==> src/rtl/axi_burst_master.sv <==
// Single-outstanding AXI4 burst master: accepts one request, issues one fixed-length
// INCR burst of 64-bit beats, and reports completion with an error flag.
module axi_burst_master #(
  parameter logic [3:0] AXI_ID      = 4'h0,
  parameter int         BURST_BEATS = 4
) (
  input  logic        axi4_mst_aclk,
  input  logic        axi4_mst_areset,
  // request handshake: a transfer happens on a clock edge where valid && ready
  input  logic        req_valid,
  output logic        req_ready,
  input  logic        req_write,
  input  logic [30:0] req_addr,
  input  logic        wr_valid,
  output logic        wr_ready,
  input  logic [63:0] wr_data,
  input  logic [7:0]  wr_strb,
  output logic        rd_valid,
  input  logic        rd_ready,
  output logic [63:0] rd_data,
  output logic        rd_last,
  output logic        done_valid,
  output logic        done_err,
  output logic [3:0]  axi4_mst_awid,
  output logic [30:0] axi4_mst_awaddr,
  output logic [7:0]  axi4_mst_awlen,
  output logic [2:0]  axi4_mst_awsize,
  output logic [1:0]  axi4_mst_awburst,
  output logic        axi4_mst_awvalid,
  input  logic        axi4_mst_awready,
  output logic [63:0] axi4_mst_wdata,
  output logic [7:0]  axi4_mst_wstrb,
  output logic        axi4_mst_wlast,
  output logic        axi4_mst_wvalid,
  input  logic        axi4_mst_wready,
  input  logic [3:0]  axi4_mst_bid,
  input  logic [1:0]  axi4_mst_bresp,
  input  logic        axi4_mst_bvalid,
  output logic        axi4_mst_bready,
  output logic [3:0]  axi4_mst_arid,
  output logic [30:0] axi4_mst_araddr,
  output logic [7:0]  axi4_mst_arlen,
  output logic [2:0]  axi4_mst_arsize,
  output logic [1:0]  axi4_mst_arburst,
  output logic        axi4_mst_arvalid,
  input  logic        axi4_mst_arready,
  input  logic [3:0]  axi4_mst_rid,
  input  logic [63:0] axi4_mst_rdata,
  input  logic [1:0]  axi4_mst_rresp,
  input  logic        axi4_mst_rlast,
  input  logic        axi4_mst_rvalid,
  output logic        axi4_mst_rready,
  output logic [2:0]  state_dbg
);

  typedef enum logic [2:0] {
    ST_IDLE = 3'd0,
    ST_AW   = 3'd1,
    ST_W    = 3'd2,
    ST_B    = 3'd3,
    ST_AR   = 3'd4,
    ST_R    = 3'd5
  } state_t;

  // Aligning to the burst size keeps every burst inside one 4 KB page.
  localparam int          OFF_BITS  = $clog2(BURST_BEATS * 8);
  localparam logic [30:0] ADDR_MASK = ~((31'd1 << OFF_BITS) - 31'd1);
  localparam logic [7:0]  LAST_CNT  = 8'(BURST_BEATS - 1);

  state_t      state_q, state_d;
  logic [7:0]  cnt_q, cnt_d;
  logic        err_q, err_d;
  logic [30:0] addr_q, addr_d;
  logic        beat_err;
  logic        cnt_last;

  always_ff @(posedge axi4_mst_aclk or posedge axi4_mst_areset) begin
    if (axi4_mst_areset) begin
      state_q <= ST_IDLE;
      cnt_q   <= 8'd0;
      err_q   <= 1'b0;
      addr_q  <= 31'd0;
    end else begin
      state_q <= state_d;
      cnt_q   <= cnt_d;
      err_q   <= err_d;
      addr_q  <= addr_d;
    end
  end

  assign cnt_last = (cnt_q == LAST_CNT);

  always_comb begin
    state_d          = state_q;
    cnt_d            = cnt_q;
    err_d            = err_q;
    addr_d           = addr_q;
    beat_err         = 1'b0;
    req_ready        = 1'b0;
    axi4_mst_awvalid = 1'b0;
    axi4_mst_arvalid = 1'b0;
    axi4_mst_wvalid  = 1'b0;
    axi4_mst_wlast   = 1'b0;
    wr_ready         = 1'b0;
    axi4_mst_bready  = 1'b0;
    axi4_mst_rready  = 1'b0;
    rd_valid         = 1'b0;
    rd_last          = 1'b0;
    done_valid       = 1'b0;
    done_err         = 1'b0;
    case (state_q)
      ST_IDLE: begin
        // Held low during reset so nothing is accepted before release.
        req_ready = !axi4_mst_areset;
        if (req_valid && !axi4_mst_areset) begin
          addr_d  = req_addr & ADDR_MASK;
          cnt_d   = 8'd0;
          err_d   = 1'b0;
          state_d = req_write ? ST_AW : ST_AR;
        end
      end
      ST_AW: begin
        axi4_mst_awvalid = 1'b1;
        if (axi4_mst_awready) state_d = ST_W;
      end
      ST_W: begin
        axi4_mst_wvalid = wr_valid;
        wr_ready        = axi4_mst_wready;
        axi4_mst_wlast  = cnt_last;
        if (wr_valid && axi4_mst_wready) begin
          cnt_d = cnt_q + 8'd1;
          if (cnt_last) state_d = ST_B;
        end
      end
      ST_B: begin
        axi4_mst_bready = 1'b1;
        if (axi4_mst_bvalid) begin
          done_valid = 1'b1;
          done_err   = (axi4_mst_bresp != 2'b00) || (axi4_mst_bid != AXI_ID);
          state_d    = ST_IDLE;
        end
      end
      ST_AR: begin
        axi4_mst_arvalid = 1'b1;
        if (axi4_mst_arready) state_d = ST_R;
      end
      ST_R: begin
        rd_valid        = axi4_mst_rvalid;
        axi4_mst_rready = rd_ready;
        rd_last         = cnt_last;
        if (axi4_mst_rvalid && rd_ready) begin
          // Slave's rlast must agree with our own beat count.
          beat_err = (axi4_mst_rresp != 2'b00) || (axi4_mst_rid != AXI_ID) ||
                     (axi4_mst_rlast != cnt_last);
          err_d    = err_q | beat_err;
          cnt_d    = cnt_q + 8'd1;
          if (cnt_last) begin
            done_valid = 1'b1;
            done_err   = err_q | beat_err;
            state_d    = ST_IDLE;
          end
        end
      end
      default: state_d = ST_IDLE;
    endcase
  end

  assign axi4_mst_awid    = AXI_ID;
  assign axi4_mst_awaddr  = addr_q;
  assign axi4_mst_awlen   = LAST_CNT;
  assign axi4_mst_awsize  = 3'd3;
  assign axi4_mst_awburst = 2'b01;
  assign axi4_mst_arid    = AXI_ID;
  assign axi4_mst_araddr  = addr_q;
  assign axi4_mst_arlen   = LAST_CNT;
  assign axi4_mst_arsize  = 3'd3;
  assign axi4_mst_arburst = 2'b01;
  assign axi4_mst_wdata   = wr_data;
  assign axi4_mst_wstrb   = wr_strb;
  assign rd_data          = axi4_mst_rdata;
  assign state_dbg        = state_q;

endmodule

==> config.mk <==
export PLATFORM = asap7
export DESIGN_NAME = axi_burst_master
export DESIGN_NICKNAME = d
export VERILOG_FILES = /design/src/rtl/axi_burst_master.sv
export SDC_FILE = /design/constraint.sdc
export NUM_CORES = 1
export LEC_CHECK = 0
export ABC_CLOCK_PERIOD_IN_PS = 290
export BUFFER_PORTS_ARGS = -buffer_cell BUFx2_ASAP7_75t_R
export CORE_AREA = 2 2 17 11.2
export CORNER = TC
export DETAILED_ROUTE_END_ITERATION = 16
export DIE_AREA = 0 0 19 13.2
export HOLD_SLACK_MARGIN = 5.0
export PLACE_DENSITY = 0.83
export SLEW_MARGIN = 20
export SYNTH_ARGS = -nofsm -noshare
export SYNTH_HDL_FRONTEND = slang
export SYNTH_SLANG_ARGS = --single-unit
==> constraint.sdc <==
# times in ps, capacitances in fF
create_clock -name axi4_mst_aclk -period 290 [get_ports axi4_mst_aclk]
set_input_delay 58 -clock axi4_mst_aclk [delete_from_list [all_inputs] [get_ports axi4_mst_aclk]]
set_output_delay 58 -clock axi4_mst_aclk [all_outputs]
set_load 2 [all_outputs]
==> results.env, run 1 <==
PRE_CTS_WS_PS=8.00
POSTSYNTH.TOPFLOPCELL='DFFASRHQNx1'
NUMBER_OF_SETUP_VIOLATIONS_IN_THE_FINAL_REPORT=30
CAP_VIOL_MAX_COUNT=0
CP-START-KIND='register'
WORST_HOLD_PATH_CELLS=2
GRT_START_MAX_NET_PINS=62
SYNTH.AREA.TOP_CELLS='BUFx2 32%, DFFASRHQNx1 30%, OA21x2 6.7%, NAND2x1 6.4%, INVx1 3.9%'
SYNTH_XOR_AREA_SHARE_PCT=0.338
DRC_ERRORS=0
CTSLONGESTPATHBUFFERS=2
GRT_SETUP_UNREPAIRED='yes'
POSTLAYOUTCELLAREA_UM2=54.4
RUN_STATUS='finished with violations'
CLOCKROOTBUFFER='BUFx4'
FINAL_ROUTED_WIRELENGTH_ACROSS_ALL_METAL_LAYERS_UM=1470
LAYOUT.AREA.SEQ_UM2=14.4
ASYNC_RESET_FF_SHARE_PCT=100
POWER_SWITCHING_SHARE_PCT=41.4
SHARE_OF_POST_ROUTE_CELLS_WITH_DRIVE_STRENGTH_ABOVE_1_PCT=51.2
MIN_TO='axi4_mst_araddr[22]'
CRITICAL_R2R_CAPTURE='axi4_mst_araddr[18]'
INSERTION_DELAY_PS=57
VDD_DROP_MAX_mV=4.74
VIASPERCELL=6.54
FAILED_CHECKS='setup timing'
TRITONCTS_NUM_SINKS=38
YOSYS_WARNINGS=1
GRT_OVERFLOW=0
DRT-INITIAL-DRC-COUNT=70
POST-LAYOUT-TOTAL-POWER_mW=1.21
TIMING.SETUP.CRITICAL_PATH_CLASS='register to output port'
PORT_BUFFERS=116
GPL_CONGESTION=0.583
POST-SYNTH-TOP-AREA-CELL='BUFx2'
DIE-WIDTH_UM=19
HTREE_LEVELS=2
DRT-WIRELENGTH-PER-CELL_UM=2.70
FLOORPLAN.INITIALDENSITY_PCT=35.8
SYNTH-SIMPLE-AREA-SHARE_PCT=18.8
POST_ROUTE_FRACTION_OF_THE_PERIOD_CONSUMED_BY_THE_CRITICAL_PATH_PCT=115
SYNTH_COMPOUND_GATE_AREA_SHARE_PCT=12.2
MAPPEDNETLISTAREA_UM2=47.5
SYNTH_ADDER_AREA_SHARE_PCT=0
M4_LENGTH_UM=294
NETLIST_INSTANCES=450
IO_PINS=438
TOP_LAYER='M6'
OVERALL_GLOBAL_ROUTING_USAGE_PCT=6.09
DP_CELLS=505
DPL_CELL_AREA_UM2=46.4
WORST_EP_REQUIRED_TIME_PS=232
SEQ_AREA_FRAC_SYNTH_PCT=30.3
COMB_POWER_SHARE_PCT=66.8
FP.COREAREA_UM2=133
VIA_COUNT_OF_THE_FIRST_GLOBAL_ROUTING_PASS=3290
REGTOREGSTARTPOINT='state_dbg[0]'
GLOBAL_ROUTE_WIRE_LENGTH_BEFORE_REPAIR_UM=1930
MULTIINPUTGATEAREA_UM2=16.6
COUNT_OF_TRITONROUTE_ITERATIONS_IN_THE_FIRST_ROUTING_PASS=3
WL_M2_UM=428
FINAL-INSTANCE-COUNT-EXCL-FILL=546
ROWS=33
CP_DATA_ARRIVAL_TIME_PS=275
COUNT_OF_ANTENNA_DIODES_IN_THE_LAYOUT=0
MIN_PERIOD_PS=333
FILLERS=591
NUM-NETS-FINAL=671
CRITICAL_PATH.MAX_FANOUT=6
MAXSLEWVIOLCOUNT=0
SYNTH_CELL_TYPE_COUNT=32
SYNTH_COMMON_CELLS='207 x BUFx2, 42 x INVx1, 38 x DFFASRHQNx1, 35 x NAND2x1, 31 x OA21x2'
P_PER_AREA_mW_PER_MM2=22200
CLKTRANSATPATHREGS_PS=25
DIEAREA_UM2=251
INTERNAL_POWER_COMPONENT_uW=706
TOTAL_LEAKAGE_POWER_nW=48.4
WORST_SETUP_SLACK_FOR_REGISTER_TO_REGISTER_PATHS_PS=-6
TRITONCTS_CLOCK_TREE='built'
AREA_GROWTH_SYN_TO_LAYOUT_PCT=14.5
TIGHTESTPINTRANSITION_PS=142
SWITCHINGPOWER_uW=499
FINAL.SETUP_SKEW_PS=3.40
SYNTH_COMB_AREA_LEADER='buffers and inverters'
REG2REG_DEPTH=9
POSTSYNTHREGISTERBITS=38
STARTPOINT_OF_THE_TIGHTEST_HOLD_CHECK_PATH='req_addr[22]'
HOLD_BUFFERS=0
SETUP_WS_PS=-43.3
FMAX_GHz=3.00
ANTENNA_LEFT=0
CLOCK_POWER_SHARE_PCT=8.1
SEQUENTIALPOWERSHARE_PCT=25.1
TIMING_HOLD_VIOLATIONS_FINAL=0
RELSLEWSLACK_PCT=55.6
FIN_HOLD_WS_PS=19.9
DETAILROUTE.VIA_COUNT=3569
DIE_HEIGHT_UM=13.2
MOST_INSTANTIATED_LIBRARY_CELL_AFTER_SYNTHESIS='BUFx2'
WORST_SETUP_PATH_END_KIND='output port'
NUMCTSBUFFERS=5
SYNTH_LARGEST_TYPE_AREA_FRACTION_PCT=31.8
WORSTHOLDPATHTYPE='primary input to register'
DR_WL_M3_UM=534
DP.FINAL_HPWL_UM=1080
AVGSYNTHCELLAREA_UM2=0.106
sequential cells by signal, summed over array words and instances, names as in the netlist:
register and cells:
state_dbg 3, axi4_mst_araddr 26, cnt_q 8, err_q 1
metrics by stage:
step / utilization [%] / TNS (ps)
detailed placement: 34.9 / 0
finish: 41.0 / -263
global route: 41.0 / -447
CTS: 38.0 / -187
floorplan: - / 0
global placement: 34.9 / 0
cell families (layout without fill, tap and decap cells):
group                     count (synthesis)  in the layout
buffers and inverters                   260            210
and+or+nand+nor                          96             96
AOI/OAI and AO/OA                        53             53
DFF                                      38             38
other                                     2             82
xor gates and xnor gates                  1              1
power by group through the flow:
stage	clock, mW	combinational (mW)	sequential, mW
after floorplan	0	0.544	0.300
after global placement	0	0.607	0.313
after detailed placement	0	0.615	0.315
after CTS	0.101	0.723	0.301
after global routing	0.105	0.843	0.307
final	0.0982	0.805	0.302
worst max-delay path, cell delays in order, from the launching register on:
cell and delay (ps):
DFFASRHQNx1 81, NOR2x1 22, AND4x1 40, AND3x1 30, AO32x1 26, BUFx3 20
cell usage in the layout (no fill, tap or decap), drive strengths merged, types with 8 or more instances in the layout:
cell,Yosys,routed
AND2,16,16
INV,44,45
BUF,216,165
DFFASRHQN,38,38
AO21,10,10
AND4,8,8
OA21,31,31
TIELO,1,34
TIEHI,1,48
NOR2,8,8
NAND2,36,36
repair_timing:
| item | 4_1_cts | 5_1_grt |
|---|---|---|
| resized for setup | 37 | 37 |
| gates cloned | 0 | 5 |
| pin swaps | 12 | 21 |
| endpoints found under the setup margin | 12 | 47 |
| setup buffers | 21 | 10 |
worst max path at each step:
stage,startpoint,to,cells after the start
finish,cnt_q[0],done_err,5
global route,cnt_q[0],done_err,5
global placement,state_dbg[2],state_dbg[0],6
CTS,cnt_q[0],done_err,5
detailed placement,state_dbg[1],cnt_q[3],5
floorplan,axi4_mst_areset,req_ready,2
cell type report:
class | instances | area share, %
multi-input combinational | 150 | 30.6
timing repair buffer | 159 | 27.8
sequential | 38 | 26.5
tie | 82 | 6.59
inverter | 44 | 3.65
tap | 66 | 3.54
clock buffer | 6 | 1.26
clock inverter | 1 | 0.134
layer usage:
metal	track usage [%]	vias up
M7	0	-
M6	3.89	0
M5	2.26	134
M4	6.29	263
M3	9.28	342
M2	10.5	1645
M1	-	1185
No activity file was read; power rests on OpenSTA's default activity.
==> inputs of run 2 (changes only) <==
--- a/config.mk
+++ b/config.mk
@@ -7,10 +7,10 @@
 export LEC_CHECK = 0
 export ABC_CLOCK_PERIOD_IN_PS = 290
 export BUFFER_PORTS_ARGS = -buffer_cell BUFx2_ASAP7_75t_R
-export CORE_AREA = 2 2 17 11.2
+export CORE_AREA = 2 2 13.6 13.8
 export CORNER = TC
 export DETAILED_ROUTE_END_ITERATION = 16
-export DIE_AREA = 0 0 19 13.2
+export DIE_AREA = 0 0 15.6 15.8
 export HOLD_SLACK_MARGIN = 5.0
 export PLACE_DENSITY = 0.83
 export SLEW_MARGIN = 20
==> results.env, run 2 (synthesis results as in run 1) <==
POST_ROUTE_FRACTION_OF_THE_PERIOD_CONSUMED_BY_THE_CRITICAL_PATH_PCT=113  # was 115%
PORT_BUFFERS=116  # unchanged
CRIT_CHAIN='AND4x1, AND4x1, AND3x1, AO32x1, BUFx3'  # was NOR2x1, AND4x1, AND3x1, AO32x1, BUFx3
SEQUENTIALPOWERSHARE_PCT=25.7  # was 25.1%
CP_DATA_ARRIVAL_TIME_PS=271  # was 275 ps
CRITICAL_PATH.TOP_DELAY_FAMILY='simple AND/OR/NAND/NOR gates'  # unchanged
INTERNAL_POWER_COMPONENT_uW=712  # was 706 uW
TOTAL_LEAKAGE_POWER_nW=48.9  # was 48.4 nW
CRITICAL_PATH.MAX_FANOUT=2  # was 6
WORST_SETUP_PATH_END_KIND='output port'  # unchanged
CP-START-KIND='register'  # unchanged
RUN_STATUS='finished with violations'  # unchanged
MAXSLEWVIOLCOUNT=0  # unchanged
DP.FINAL_HPWL_UM=1060  # was 1080 um
GRT_START_MAX_NET_PINS=39  # was 62
SHARE_OF_POST_ROUTE_CELLS_WITH_DRIVE_STRENGTH_ABOVE_1_PCT=53.6  # was 51.2%
NUM-NETS-FINAL=674  # was 671
STARTPOINT_OF_THE_TIGHTEST_HOLD_CHECK_PATH='req_addr[18]'  # was req_addr[22]
SWITCHINGPOWER_uW=499  # about the same
COUNT_OF_ANTENNA_DIODES_IN_THE_LAYOUT=0  # unchanged
CAP_VIOL_MAX_COUNT=0  # unchanged
ROWS=43  # was 33
TRITONCTS_CLOCK_TREE='built'  # unchanged
CRITICAL_PATH.STARTPOINT='cnt_q[5]'  # was cnt_q[0]
TRITONCTS_NUM_SINKS=38  # unchanged
WORST_PATH_MAX_DELAY_CELL='DFFASRHQNx1'  # unchanged
DRT-WIRELENGTH-PER-CELL_UM=2.41  # was 2.70 um
CLOCK_POWER_SHARE_PCT=8.1  # about the same
FP.COREAREA_UM2=134  # was 133 um^2
DRC_ERRORS=0  # unchanged
PRE_CTS_WS_PS=17.8  # was 8.00 ps
POWER_SWITCHING_SHARE_PCT=41.2  # was 41.4%
OVERALL_GLOBAL_ROUTING_USAGE_PCT=6.24  # was 6.09%
VDD_DROP_MAX_mV=6.32  # was 4.74 mV
FILLERS=608  # was 591
DIEAREA_UM2=246  # was 251 um^2
FIN_SETUP_TNS_PS=-581  # was -263 ps
NUMCTSBUFFERS=5  # unchanged
SETUP_WS_PS=-38.9  # was -43.3 ps
DRT-INITIAL-DRC-COUNT=51  # was 70
RELSLEWSLACK_PCT=59.9  # was 55.6%
LARGEST_REGISTER_FFS=26  # unchanged
FINAL_ROUTED_WIRELENGTH_ACROSS_ALL_METAL_LAYERS_UM=1370  # was 1470 um
CLOCKROOTBUFFER='BUFx4'  # unchanged
HTREE_LEVELS=2  # unchanged
POST-LAYOUT-TOTAL-POWER_mW=1.21  # about the same
P_PER_AREA_mW_PER_MM2=21800  # was 22200 mW/mm^2
MIN_PERIOD_PS=329  # was 333 ps
REGTOREGSTARTPOINT='state_dbg[2]'  # was state_dbg[0]
TIGHTESTPINTRANSITION_PS=128  # was 142 ps
NUMBER_OF_SETUP_VIOLATIONS_IN_THE_FINAL_REPORT=42  # was 30
FMAX_GHz=3.04  # was 3.00 GHz
CLKTRANSATPATHREGS_PS=25  # about the same
VIASPERCELL=6.18  # was 6.54
CRITPATHMOSTFREQUENTCELL='AND4x1'
LAYOUT.CELLS.MOST_COMMON_LIST='104 x BUFx2, 48 x TIEHIx1, 41 x INVx1, 38 x DFFASRHQNx1, 34 x TIELOx1'  # was 104 x BUFx2, 48 x TIEHIx1, 42 x INVx1, 38 x DFFASRHQNx1, 34 x TIELOx1
FLOORPLAN.INITIALDENSITY_PCT=35.6  # was 35.8%
INSERTION_DELAY_PS=58  # was 57 ps
DIE_HEIGHT_UM=15.8  # was 13.2 um
TIMING_HOLD_VIOLATIONS_FINAL=0  # unchanged
VIA_COUNT_OF_THE_FIRST_GLOBAL_ROUTING_PASS=3353  # was 3290
FIN_HOLD_WS_PS=19.1  # was 19.9 ps
FINAL.SETUP_SKEW_PS=4.14  # was 3.40 ps
ANTENNA_LEFT=0  # unchanged
WORSTHOLDPATHTYPE='primary input to register'  # unchanged
COMBINED_BUFFER_AND_INVERTER_COUNT_ALONG_THE_CRITICAL_PATH=1  # unchanged
GRT_SETUP_UNREPAIRED='yes'  # unchanged
AREA_GROWTH_SYN_TO_LAYOUT_PCT=16.8  # was 14.5%
IO_PINS=438  # unchanged
WORST_PATH_LARGEST_CELL_DELAY_PS=65  # was 81 ps
GPL_CONGESTION=0.538  # was 0.583
TIMING.SETUP.CRITICAL_PATH_CLASS='register to output port'  # unchanged
CTSLONGESTPATHBUFFERS=2  # unchanged
FAILED_CHECKS='setup timing'  # unchanged
GLOBAL_ROUTE_WIRE_LENGTH_BEFORE_REPAIR_UM=1930  # unchanged
DETAILROUTE.VIA_COUNT=3514  # was 3569
COMB_POWER_SHARE_PCT=66.2  # was 66.8%
WORST_EP_REQUIRED_TIME_PS=232  # about the same
DIE-WIDTH_UM=15.6  # was 19 um
GRT_OVERFLOW=0  # unchanged
COUNT_OF_TRITONROUTE_ITERATIONS_IN_THE_FIRST_ROUTING_PASS=3  # unchanged
LAYOUT.CELLS.MOST_COMMON='BUFx2'  # unchanged
[run 2: cell count changes in the layout (fill, tap and decap cells not counted), sizes merged]
cell	previous run	this run
BUF	165	168
[run 2: cell type report]
cell class | count | area (um^2) | share of cell area (%)
Tap cell | 86 | 2.51 | 4.52
Sequential cell | 38 | 14.4 | 26.0
Clock buffer | 6 | 0.685 | 1.24
Multi-Input combinational cell | 150 | 17.1 | 30.8
Timing Repair Buffer | 162 | 15.1 | 27.3
Tie cell | 82 | 3.59 | 6.47
Inverter | 44 | 2.01 | 3.63
Clock inverter | 1 | 0.0729 | 0.131
[run 2: routing by layer]
| layer | track usage, % | routed length, um | vias up |
|---|---|---|---|
| M7 | 0 | 0 | - |
| M6 | 4.40 | 88 | 8 |
| M5 | 3.32 | 162 | 116 |
| M4 | 4.22 | 190 | 251 |
| M3 | 10.8 | 557 | 316 |
| M2 | 10.1 | 373 | 1632 |
| M1 | - | - | 1191 |
[run 2: worst register-to-register path, stage by stage (launching register included)]
cell and delay (ps):
DFFASRHQNx1 62, BUFx6f 23, BUFx12f 18, BUFx12f 18, BUFx6f 16, NAND2x2 10
OR4x1 43, BUFx6f 29, BUFx12f 36, NAND2x2 14, OA21x2 24
[run 2: timing repair]
| action | in CTS | in global routing |
|---|---|---|
| gates resized for setup | 32 | 54 |
| hold buffers | 0 | 0 |
| gates cloned | 0 | 3 |
| pin swaps | 14 | 15 |
| setup buffers | 22 | 7 |
| endpoints found under the setup margin | 12 | 44 |
| hold endpoints to repair | 0 | 0 |
[run 2: power by group through the flow]
stage / registers [mW] / clock network (mW) / logic, mW
floorplan: 0.300 / 0 / 0.544
global placement: 0.307 / 0 / 0.614
detailed placement: 0.309 / 0 / 0.621
CTS: 0.297 / 0.101 / 0.727
global route: 0.316 / 0.106 / 0.838
finish: 0.311 / 0.0984 / 0.801
[run 2: path summary, 6_finish.rpt]
path                       cells after the start  slack, ps             endpoint
max in group asynchronous                      3        203  axi4_mst_araddr[30]
max reg2reg                                   10        -20   axi4_mst_araddr[8]
min reg2reg                                    2         67                err_q
min in group asynchronous                      3         45             cnt_q[0]
min                                            2         19  axi4_mst_araddr[18]
max                                            5        -39             done_err
[run 2: through the flow]
step | cell area (um^2) | instances | utilization, %
global route | 55.5 | 569 | 41.5
global placement | 47.3 | 530 | 35.4
finish | 55.5 | 569 | 41.5
floorplan | 51.0 | 530 | -
detailed placement | 47.3 | 530 | 35.4
CTS | 51.5 | 559 | 38.5
==> inputs of run 3 (changes only) <==
==> constraint.sdc (replaced) <==
# times in ps, capacitances in fF
create_clock -name axi4_mst_aclk -period 290 [get_ports axi4_mst_aclk]
set_input_delay 29 -clock axi4_mst_aclk [delete_from_list [all_inputs] [get_ports axi4_mst_aclk]]
set_output_delay 29 -clock axi4_mst_aclk [all_outputs]
set_load 2 [all_outputs]
==> results.env, run 3 (synthesis results as in run 1) <==
SETUP_WS_PS=-7.61  # was -38.9 ps
DIEAREA_UM2=246  # unchanged
FP.COREAREA_UM2=134  # unchanged
RELSLEWSLACK_PCT=58.7  # was 59.9%
VIASPERCELL=6.07  # was 6.18
COMB_POWER_SHARE_PCT=62.9  # was 66.2%
COUNT_OF_TRITONROUTE_ITERATIONS_IN_THE_FIRST_ROUTING_PASS=5  # was 3
CRITICAL_R2R_CAPTURE='axi4_mst_araddr[12]'  # was axi4_mst_araddr[8]
REG2REG_DEPTH=7  # was 10
INSERTION_DELAY_PS=57  # was 58 ps
CRITICAL_PATH.MAX_FANOUT=2  # unchanged
TIMING_HOLD_VIOLATIONS_FINAL=0  # unchanged
CRIT_PATH_END='done_err'  # unchanged
FLOORPLAN.INITIALDENSITY_PCT=35.6  # unchanged
SWITCHINGPOWER_uW=450  # was 499 uW
FIN_HOLD_WS_PS=7.54  # was 19.1 ps
DETAILROUTE.VIA_COUNT=3563  # was 3514
REGTOREGSTARTPOINT='state_dbg[1]'  # was state_dbg[2]
GLOBAL_ROUTE_WIRE_LENGTH_BEFORE_REPAIR_UM=1890  # was 1930 um
ANTENNA_LEFT=0  # unchanged
MAXSLEWVIOLCOUNT=0  # unchanged
VDD_DROP_MAX_mV=5.06  # was 6.32 mV
SHARE_OF_POST_ROUTE_CELLS_WITH_DRIVE_STRENGTH_ABOVE_1_PCT=50.3  # was 53.6%
DIE_HEIGHT_UM=15.8  # unchanged
IO_PINS=438  # unchanged
WORST_EP_REQUIRED_TIME_PS=261  # was 232 ps
CLOCKROOTBUFFER='BUFx4'  # unchanged
AREA_GROWTH_SYN_TO_LAYOUT_PCT=9.61  # was 16.8%
SEQUENTIALPOWERSHARE_PCT=27.8  # was 25.7%
DRT-WIRELENGTH-PER-CELL_UM=2.27  # was 2.41 um
GRT_OVERFLOW=0  # unchanged
FINAL_ROUTED_WIRELENGTH_ACROSS_ALL_METAL_LAYERS_UM=1330  # was 1370 um
TIGHTESTPINTRANSITION_PS=132  # was 128 ps
CRITICAL_PATH.STARTPOINT='cnt_q[5]'  # unchanged
WORST_SETUP_PATH_END_KIND='output port'  # unchanged
CAP_VIOL_MAX_COUNT=0  # unchanged
TRITONCTS_NUM_SINKS=38  # unchanged
CLKTRANSATPATHREGS_PS=26  # was 25 ps
FINAL.SETUP_SKEW_PS=3.37  # was 4.14 ps
POWER_SWITCHING_SHARE_PCT=42.3  # was 41.2%
PORT_BUFFERS=116  # unchanged
POST-LAYOUT-TOTAL-POWER_mW=1.06  # was 1.21 mW
DIE-WIDTH_UM=15.6  # unchanged
CTSLONGESTPATHBUFFERS=2  # unchanged
NUM-NETS-FINAL=692  # was 674
MIN_PERIOD_PS=298  # was 329 ps
CP-START-KIND='register'  # unchanged
TIMING.SETUP.CRITICAL_PATH_CLASS='register to output port'  # unchanged
FMAX_GHz=3.36  # was 3.04 GHz
COUNT_OF_ANTENNA_DIODES_IN_THE_LAYOUT=0  # unchanged
LAYOUT.CELLS.MOST_COMMON='BUFx2'  # unchanged
GRT_START_MAX_NET_PINS=39  # unchanged
WORSTHOLDPATHTYPE='primary input to register'  # unchanged
FAILED_CHECKS='setup timing'  # unchanged
GPL_CONGESTION=0.543  # was 0.538
HTREE_LEVELS=2  # unchanged
GRT_SETUP_UNREPAIRED='yes'  # unchanged
LARGEST_REGISTER_FFS=26  # unchanged
DRT-INITIAL-DRC-COUNT=58  # was 51
TOTAL_LEAKAGE_POWER_nW=39.0  # was 48.9 nW
DP.FINAL_HPWL_UM=1060  # about the same
INTERNAL_POWER_COMPONENT_uW=612  # was 712 uW
VIA_COUNT_OF_THE_FIRST_GLOBAL_ROUTING_PASS=3352  # was 3353
OVERALL_GLOBAL_ROUTING_USAGE_PCT=6.07  # was 6.24%
CP_DATA_ARRIVAL_TIME_PS=269  # was 271 ps
POST_LAYOUT_UTILIZATION_OF_THE_CORE_PCT=39.0  # was 41.5%
WORST_SETUP_SLACK_FOR_REGISTER_TO_REGISTER_PATHS_PS=9  # was -20 ps
P_PER_AREA_mW_PER_MM2=20400  # was 21800 mW/mm^2
ROWS=43  # unchanged
NUMCTSBUFFERS=5  # unchanged
DRC_ERRORS=0  # unchanged
CLOCK_POWER_SHARE_PCT=9.3  # was 8.1%
TRITONCTS_CLOCK_TREE='built'  # unchanged
NUMBER_OF_SETUP_VIOLATIONS_IN_THE_FINAL_REPORT=2  # was 42
LAYOUT.CELLS.MOST_COMMON_LIST='155 x BUFx2, 48 x TIEHIx1, 42 x INVx1, 38 x DFFASRHQNx1, 35 x NAND2x1'  # was 104 x BUFx2, 48 x TIEHIx1, 41 x INVx1, 38 x DFFASRHQNx1, 34 x TIELOx1
RUN_STATUS='finished with violations'  # unchanged
POST_ROUTE_FRACTION_OF_THE_PERIOD_CONSUMED_BY_THE_CRITICAL_PATH_PCT=103  # was 113%
==> run 3: cell types whose count changed in the layout (fill, tap and decap cells not counted), sizes merged <==
cell,change
BUF,+18
==> run 3: area by class of cell <==
| cell class | instances | area, um^2 |
|---|---|---|
| Inverter | 44 | 1.98 |
| Timing Repair Buffer | 180 | 13.7 |
| Tie cell | 82 | 3.59 |
| Fill cell | 588 | 81.5 |
| Sequential cell | 38 | 14.4 |
| Clock buffer | 6 | 0.685 |
| Multi-Input combinational cell | 150 | 15.1 |
| Tap cell | 86 | 2.51 |
| Clock inverter | 1 | 0.0729 |
==> run 3: worst max-delay path: stages, from the launching register on <==
cell	delay [ps]
DFFASRHQNx1	64
AND4x1	34
AND4x2	38
AND3x1	30
AO32x1	26
BUFx3	20
==> run 3: how the worst min path moves through the flow <==
stage / startpoint / depth (start not counted) / slack, ps / to
global route: req_addr[24] / 3 / 5 / axi4_mst_araddr[24]
floorplan: rd_ready / 1 / 39 / err_q
detailed placement: req_addr[22] / 2 / 56 / axi4_mst_araddr[22]
finish: req_addr[24] / 3 / 8 / axi4_mst_araddr[24]
CTS: req_addr[5] / 3 / 7 / axi4_mst_araddr[5]
global placement: req_addr[17] / 2 / 56 / axi4_mst_araddr[17]
==> run 3: routing by layer <==
metal | share of wire, % | vias to the layer above | track usage [%] | wire length [um]
M5 | 12 | 116 | 3.09 | 161
M4 | 14 | 243 | 3.82 | 190
M3 | 39 | 325 | 10.3 | 513
M1 | - | 1227 | - | -
M7 | 0 | - | 0 | 0
M6 | 6.6 | 0 | 4.40 | 88
M2 | 28 | 1652 | 10.4 | 375
==> run 3: power by group through the flow <==
stage	Clock, mW	Combinational [mW]	Sequential (mW)
2_1_floorplan	0	0.544	0.300
3_3_place_gp	0	0.607	0.311
3_5_place_dp	0	0.617	0.312
4_1_cts	0.101	0.664	0.295
5_1_grt	0.106	0.701	0.299
6_report	0.0989	0.668	0.295
==> run 3: repair_timing <==
action	CTS	global route
resized for setup	4	2
pin swaps	3	3
hold buffers	27	14
setup endpoints to repair	8	11
hold endpoints to repair	27	14
setup buffers	9	2
==> run 3: metrics by stage <==
| step | cell area (um^2) | setup TNS [ps] | instances | setup WS, ps |
|---|---|---|---|---|
| floorplan | 51.0 | 0 | 530 | 36.7 |
| global placement | 47.1 | 0 | 528 | 14.1 |
| detailed placement | 47.1 | 0 | 528 | 8.13 |
| CTS | 50.8 | -5.71 | 571 | -5.48 |
| global route | 52.1 | -36.5 | 587 | -14.8 |
| finish | 52.1 | -9.68 | 587 | -7.61 |
